==> src/rtl/toy_bus_dslice_req_ack.sv <==
// Per-target register slice for one decoder output port of the toy bus.
// Request path: 2-entry skid FIFO toward the target node. Ack path: 2-entry
// skid FIFO back toward the ack arbiter. Requests leaving toward the target
// are capped by an in-flight counter (MAX_OUTSTANDING).
// Optional watchdog: define TOY_BUS_SLICE_TIMEOUT_EN to enable a sticky
// timeout_err flag after TIMEOUT_CYCLES cycles without ack progress.
//
// Handshake: a beat transfers on a rising clk edge where vld & rdy are both 1.
// A producer that raised vld keeps vld and payload stable until accepted.
// Every rdy driven by this block comes straight from a registered FIFO
// count, so there is no combinational path from a downstream rdy to an
// upstream rdy.

// 2-entry FIFO used as a skid buffer on either channel.
module toy_bus_dslice_skid #(
  parameter int W = 8
) (
  input  logic         clk,
  input  logic         rst,
  input  logic         i_push,
  input  logic [W-1:0] i_data,
  output logic         o_rdy,
  input  logic         i_pop,
  output logic         o_nonempty,
  output logic [W-1:0] o_head
);
  logic [W-1:0] r_mem [2];
  logic         r_wr_ptr;
  logic         r_rd_ptr;
  logic [1:0]   r_count;
  logic         w_push;
  logic         w_pop;

  assign o_rdy      = (r_count != 2'd2);
  assign o_nonempty = (r_count != 2'd0);
  assign o_head     = r_mem[r_rd_ptr];
  // A push while full is refused (rdy was 0); a pop while full still happens.
  assign w_push     = i_push & o_rdy;
  assign w_pop      = i_pop & o_nonempty;

  // Storage, pointers and occupancy count.
  always_ff @(posedge clk or posedge rst) begin
    if (rst) begin
      r_mem[0] <= '0;
      r_mem[1] <= '0;
      r_wr_ptr <= 1'b0;
      r_rd_ptr <= 1'b0;
      r_count  <= 2'd0;
    end else begin
      if (w_push) begin
        r_mem[r_wr_ptr] <= i_data;
        r_wr_ptr        <= ~r_wr_ptr;
      end
      if (w_pop) begin
        r_rd_ptr <= ~r_rd_ptr;
      end
      case ({w_push, w_pop})
        2'b10:   r_count <= r_count + 2'd1;
        2'b01:   r_count <= r_count - 2'd1;
        default: r_count <= r_count;
      endcase
    end
  end
endmodule

module toy_bus_dslice_req_ack #(
  parameter int MAX_OUTSTANDING = 4,
  parameter int TIMEOUT_CYCLES  = 1024
) (
  input  logic         clk,
  input  logic         rst,
  // request from decoder output
  input  logic         i_in_req_vld,
  output logic         o_in_req_rdy,
  input  logic [31:0]  i_in_req_addr,
  input  logic [31:0]  i_in_req_strb,
  input  logic [255:0] i_in_req_data,
  input  logic         i_in_req_opcode,
  input  logic [3:0]   i_in_req_src_id,
  input  logic [3:0]   i_in_req_tgt_id,
  input  logic [9:0]   i_in_req_sideband,
  // request to target node
  output logic         o_out_req_vld,
  input  logic         i_out_req_rdy,
  output logic [31:0]  o_out_req_addr,
  output logic [31:0]  o_out_req_strb,
  output logic [255:0] o_out_req_data,
  output logic         o_out_req_opcode,
  output logic [3:0]   o_out_req_src_id,
  output logic [3:0]   o_out_req_tgt_id,
  output logic [9:0]   o_out_req_sideband,
  // ack from target node
  input  logic         i_out_ack_vld,
  output logic         o_out_ack_rdy,
  input  logic         i_out_ack_opcode,
  input  logic [255:0] i_out_ack_data,
  input  logic [9:0]   i_out_ack_sideband,
  input  logic [3:0]   i_out_ack_src_id,
  input  logic [3:0]   i_out_ack_tgt_id,
  // ack toward ack arbiter
  output logic         o_in_ack_vld,
  input  logic         i_in_ack_rdy,
  output logic         o_in_ack_opcode,
  output logic [255:0] o_in_ack_data,
  output logic [9:0]   o_in_ack_sideband,
  output logic [3:0]   o_in_ack_src_id,
  output logic [3:0]   o_in_ack_tgt_id,
  // status
  output logic [3:0]   o_outstanding,
  output logic         o_timeout_err
);
  localparam int REQ_W = 32 + 32 + 256 + 1 + 4 + 4 + 10;
  localparam int ACK_W = 1 + 256 + 10 + 4 + 4;

  // Out-of-range parameters are rejected at elaboration.
  if (MAX_OUTSTANDING < 1 || MAX_OUTSTANDING > 15 ||
      TIMEOUT_CYCLES < 1 || TIMEOUT_CYCLES > 65535) begin : g_bad_params
    $error("toy_bus_dslice_req_ack: parameter out of range");
  end

  logic [REQ_W-1:0] w_req_in;
  logic [REQ_W-1:0] w_req_head;
  logic             w_req_nonempty;
  logic [ACK_W-1:0] w_ack_in;
  logic [ACK_W-1:0] w_ack_head;
  logic             w_req_hs;
  logic             w_ack_hs;
  logic [3:0]       r_outstanding;

  assign w_req_in = {i_in_req_addr, i_in_req_strb, i_in_req_data, i_in_req_opcode,
                     i_in_req_src_id, i_in_req_tgt_id, i_in_req_sideband};
  assign w_ack_in = {i_out_ack_opcode, i_out_ack_data, i_out_ack_sideband,
                     i_out_ack_src_id, i_out_ack_tgt_id};

  // Requests toward the target are held back once the in-flight cap is hit.
  assign o_out_req_vld = w_req_nonempty & (r_outstanding < 4'(MAX_OUTSTANDING));
  assign w_req_hs      = o_out_req_vld & i_out_req_rdy;
  assign w_ack_hs      = i_out_ack_vld & o_out_ack_rdy;

  toy_bus_dslice_skid #(.W(REQ_W)) u_req_fifo (
    .clk        (clk),
    .rst        (rst),
    .i_push     (i_in_req_vld),
    .i_data     (w_req_in),
    .o_rdy      (o_in_req_rdy),
    .i_pop      (w_req_hs),
    .o_nonempty (w_req_nonempty),
    .o_head     (w_req_head)
  );

  toy_bus_dslice_skid #(.W(ACK_W)) u_ack_fifo (
    .clk        (clk),
    .rst        (rst),
    .i_push     (i_out_ack_vld),
    .i_data     (w_ack_in),
    .o_rdy      (o_out_ack_rdy),
    .i_pop      (o_in_ack_vld & i_in_ack_rdy),
    .o_nonempty (o_in_ack_vld),
    .o_head     (w_ack_head)
  );

  assign {o_out_req_addr, o_out_req_strb, o_out_req_data, o_out_req_opcode,
          o_out_req_src_id, o_out_req_tgt_id, o_out_req_sideband} = w_req_head;
  assign {o_in_ack_opcode, o_in_ack_data, o_in_ack_sideband,
          o_in_ack_src_id, o_in_ack_tgt_id} = w_ack_head;

  // In-flight counter: +1 per request sent, -1 per ack received, floor at 0.
  always_ff @(posedge clk or posedge rst) begin
    if (rst) begin
      r_outstanding <= 4'd0;
    end else if (w_req_hs && !w_ack_hs) begin
      r_outstanding <= r_outstanding + 4'd1;
    end else if (w_ack_hs && !w_req_hs && r_outstanding != 4'd0) begin
      r_outstanding <= r_outstanding - 4'd1;
    end
  end

  assign o_outstanding = r_outstanding;

`ifdef TOY_BUS_SLICE_TIMEOUT_EN
  logic [15:0] r_wd_cnt;
  logic        r_timeout_err;

  // Watchdog: counts cycles with requests in flight and no ack returning.
  always_ff @(posedge clk or posedge rst) begin
    if (rst) begin
      r_wd_cnt      <= 16'd0;
      r_timeout_err <= 1'b0;
    end else if (w_ack_hs || r_outstanding == 4'd0) begin
      r_wd_cnt <= 16'd0;
    end else if (r_wd_cnt != 16'(TIMEOUT_CYCLES)) begin
      r_wd_cnt <= r_wd_cnt + 16'd1;
      if (r_wd_cnt == 16'(TIMEOUT_CYCLES - 1)) begin
        r_timeout_err <= 1'b1;
      end
    end
  end

  assign o_timeout_err = r_timeout_err;
`else
  assign o_timeout_err = 1'b0;
`endif
endmodule

==> config.mk <==
export PLATFORM = ihp-sg13g2
export DESIGN_NAME = toy_bus_dslice_req_ack
export DESIGN_NICKNAME = d
export VERILOG_FILES = /design/src/rtl/toy_bus_dslice_req_ack.sv
export SDC_FILE = /design/constraint.sdc
export NUM_CORES = 2
export LEC_CHECK = 0
export BUFFER_PORTS_ARGS = -buffer_cell sg13g2_buf_2
export CORE_MARGIN = 20
export CORE_UTILIZATION = 30
export DETAILED_ROUTE_END_ITERATION = 12
export PLACE_DENSITY_LB_ADDON = 0.25
export RECOVER_POWER = 50
export SLEW_MARGIN = 20
export SYNTH_ARGS = -nofsm -noshare
export SYNTH_HDL_FRONTEND = slang
export SYNTH_SLANG_ARGS = --single-unit
==> constraint.sdc <==
create_clock -name clk -period 25 [get_ports clk]
set_input_delay 2.5 -clock clk [delete_from_list [all_inputs] [get_ports clk]]
set_output_delay 2.5 -clock clk [all_outputs]
set_load 0.03 [all_outputs]
==> metrics.md <==
| Metric | Value |
|---|---|
| Final Wtd Congestion | 0.630 |
| Hold Vio Cnt, Final | 0 |
| CP top delay family | buffers and inverters |
| WHS Endpoint | u_req_fifo.r_rd_ptr$_DFFE_PP0P_ |
| First-pass GRT wire length | 348000 um |
| Most frequent cells in the layout | 1846 x mux2_1, 1240 x dfrbpq_1, 1228 x buf_2, 514 x buf_1, 209 x buf_16 |
| RR Startpoint | u_ack_fifo.r_count[0]$_DFFE_PP0P_ |
| Fin crit period | 5.73 ns |
| Core Rows | 151 |
| Crit path top cell by count | buf_1 |
| Period utilization | 22.9% |
| Switching Fraction | 28.7% |
| Largest net degree at the start of global routing | 17 |
| Die H | 616 um |
| Worst Hold Path Cells | 1 |
| Ports | 1243 |
| Max-Cap Viols | 0 |
| Synth-to-layout area growth | 19.7% |
| Initial antenna violation count | 11 |
| Buf+Inv Stages, Crit Path | 10 |
| # resized after CTS | 0 |
| Worst Skew | 0.0113 ns |
| Clock buffer count from CTS | 204 |
| Post-Layout Inst Area | 119000 sq um |
| Fmax | 175 MHz |
| Die ar. | 379000 sq um |
| Setup violators final | 0 |
| Outcome | complete, but fails checks |
| #FFs+latches synth | 1240 |
| Type of origin of the critical path | register |
| Power per cell area | 81.1 nW/um^2 |
| Worst slew pin tran | 0.550 ns |
| Number of vias per cell | 6.50 |
| Share of cells above drive strength 1 | 28.2% |
| Failing checks | max-fanout violations |
| NumNets Final | 5709 |
| Clock root cell | buf_16 |
| Sum of negative setup slack | 0 ns |
| Dpl cell area | 110000 sq um |
| CTS Buffer Depth | 4 |
| Most common cell after layout, fill and taps aside | mux2_1 |
| Max-fanout violation count | 1 |
| DRC Markers | 0 |
| CTS hold repair buffers | 0 |
| CTS tree | built |
| Syn Area/Cell | 29.5 sq um |
| P_leak | 14100 nW |
| Reg2Reg Depth | 10 |
| CTS clock-pin slew for the worst setup and hold paths | 0.02 ns |
| YS warnings | 1 |
| Hold/Removal Path Class | register to register |
| Seq/Total Area, Yosys | 61.0% |
| WL/cell | 50.1 um |
| Syn nets | 3990 |
| Library cells used by synthesis | 29 |
| Net Sw Power | 2.78 mW |
| Htree depth | 5 |
| Antenna Nets Post-Route | 0 |
| 1st-iter DRT viols | 1347 |
| Unrepaired setup endpoints after global routing | false |
| WP data arrival | 3.23 ns |
| CTS sink count | 1240 |
| Initial Utilization | 30.3% |
| Clock power frac | 19.1% |
| Critical path endpoint category | output port |
| Critical path type | register to output port |
| Worst Path Required | 22.50 ns |
| CP max-delay cell | buf_1 |
| Critical Path, Cell by Cell | buf_1 -> buf_1 -> buf_1 -> buf_1 -> buf_1 -> buf_1 -> buf_1 -> buf_1 -> buf_1 -> mux2_1 -> buf_2 |
| 1st-pass router iterations | 4 |
| Clk Latency, worst-skew pair | 0.45 ns |
| Setup Buffers After CTS | 0 |
| Logic pwr share | 35.6% |
| Core area | 328000 sq um |
| Worst slew margin | 78.1% |
| Vias in the first global route | 37800 |
| # fillers | 19700 |
| Synthesized instance count | 3370 |
| Hold path start | u_req_fifo.r_rd_ptr$_DFFE_PP0P_ |
| Vias post-DR | 33100 |
| Die Wd | 616 um |
| I/O Buffers | 1241 |
| Peak VDD IR | 1.34 mV |
| Post-DP HPWL | 210000 um |
| R2r endpoint | u_ack_fifo.r_mem[296]$_DFFE_PP0P_ |
| CP max FO | 8 |
| Max stage delay on crit path | 0.29 ns |
| Synth Cell Area | 99500 sq um |
| Routed Wire Length | 255000 um |
| Tap cells | 0 |
| Slew Limit Fails | 0 |
| Grt total ovfl | 0 |
| Register share of total power | 45.3% |
| P_int | 6.88 mW |
| Reg2reg setup slack | 21.99 ns |
| GRT Total Usage | 8.35% |
routing by layer:
metal | share of wire [%] | track usage [%] | wire length (um)
Metal2 | 51 | 19.0 | 130000
Metal3 | 48 | 14.7 | 123000
Metal4 | 0.83 | 0.0603 | 2120
Metal5 | 0.068 | 0 | 174
worst reg2reg max path, stage delays in order (launching register included):
cell and delay, ns:
dfrbpq_1 0.22, nand2b_1 0.16, nand2_1 0.15, nor2_1 0.46
buf_1 0.37, buf_1 0.30, buf_1 0.24, buf_1 0.25
buf_1 0.26, buf_1 0.28, mux2_1 0.22
power by group through the flow:
| stage | Clock (mW) | Sequential, mW | Combinational (mW) |
|---|---|---|---|
| after global placement | 0 | 4.39 | 3.47 |
| after global routing | 1.93 | 4.45 | 3.65 |
| after floorplan | 0 | 4.56 | 2.46 |
| after detailed placement | 0 | 4.39 | 3.48 |
| final | 1.85 | 4.38 | 3.44 |
| after CTS | 1.86 | 4.38 | 3.49 |
cells in the mapped netlist (all sizes together):
cell | number | share of area, %
nor3 | 2 | 0.018
inv | 7 | 0.038
nand2 | 5 | 0.044
xor2 | 2 | 0.029
mux2 | 1846 | 34
buf | 229 | 4.8
xnor2 | 5 | 0.073
or2 | 2 | 0.018
nand3b | 1 | 0.013
and3 | 1 | 0.013
nor2b | 1 | 0.0091
o21ai | 4 | 0.036
a21o | 1 | 0.013
tielo | 1 | 0.0073
dfrbpq | 1240 | 61
nand3 | 3 | 0.027
and2 | 2 | 0.018
a22oi | 1 | 0.011
nor2 | 6 | 0.051
nand2b | 3 | 0.033
a21oi | 7 | 0.064
a221oi | 1 | 0.015
kinds of logic (layout without fill, tap and decap cells):
family	Yosys count	in the layout	share of synthesized area (%)
AOI/OAI and AO/OA	14	14	0.139
muxes	1846	1846	33.7
and+or+nand+nor	26	26	0.244
xor gates and xnor gates	7	7	0.102
other	1	3	0.00729
DFF	1240	1240	61.0
buffers and inverters	236	1958	4.81
sequential cells by signal, summed over array words and instances, names as in the netlist:
register and cells:
u_ack_fifo.r_count 2, u_ack_fifo.r_rd_ptr 1, u_req_fifo.r_count 2, o_outstanding 4, u_req_fifo.r_rd_ptr 1, u_req_fifo.r_mem 678
u_ack_fifo.r_wr_ptr 1, u_req_fifo.r_wr_ptr 1, u_ack_fifo.r_mem 550
cell type report:
type                            count  area [sq um]  share of cell area (%)
Timing Repair Buffer             1742         14900                    12.5
Antenna cell                        2          10.9                 0.00914
Multi-Input combinational cell   1893         34000                    28.5
Inverter                            7          38.1                  0.0320
Tie cell                            1          7.26                 0.00609
Sequential cell                  1240         60700                    51.0
Clock buffer                      209          9480                    7.96
worst max path at each step:
stage	startpoint	end	slack [ns]	cells after the start
2_1_floorplan	rst	o_outstanding[0]$_DFFE_PP0P_	1.55	1
3_3_place_gp	rst	u_ack_fifo.r_mem[105]$_DFFE_PP0P_	19.63	13
3_5_place_dp	rst	u_ack_fifo.r_mem[271]$_DFFE_PP0P_	19.56	13
4_1_cts	u_req_fifo.r_rd_ptr$_DFFE_PP0P_	o_out_req_data[147]	19.04	11
5_1_grt	u_req_fifo.r_rd_ptr$_DFFE_PP0P_	o_out_req_data[138]	18.85	11
6_report	u_req_fifo.r_rd_ptr$_DFFE_PP0P_	o_out_req_data[147]	19.27	11
through the flow:
stage	power [mW]	setup WS (ns)	std cells	utilization [%]	hold slack, ns
after floorplan	7.02	1.55	3370	-	0.281
after global placement	7.86	19.63	4883	33.4	0.273
after detailed placement	7.87	19.56	4883	33.4	0.274
after CTS	9.72	19.04	5092	36.3	0.280
after global routing	10.0	18.85	5092	36.3	0.307
final	9.67	19.27	5094	36.3	0.275
No activity file was read; power rests on OpenSTA's default activity.
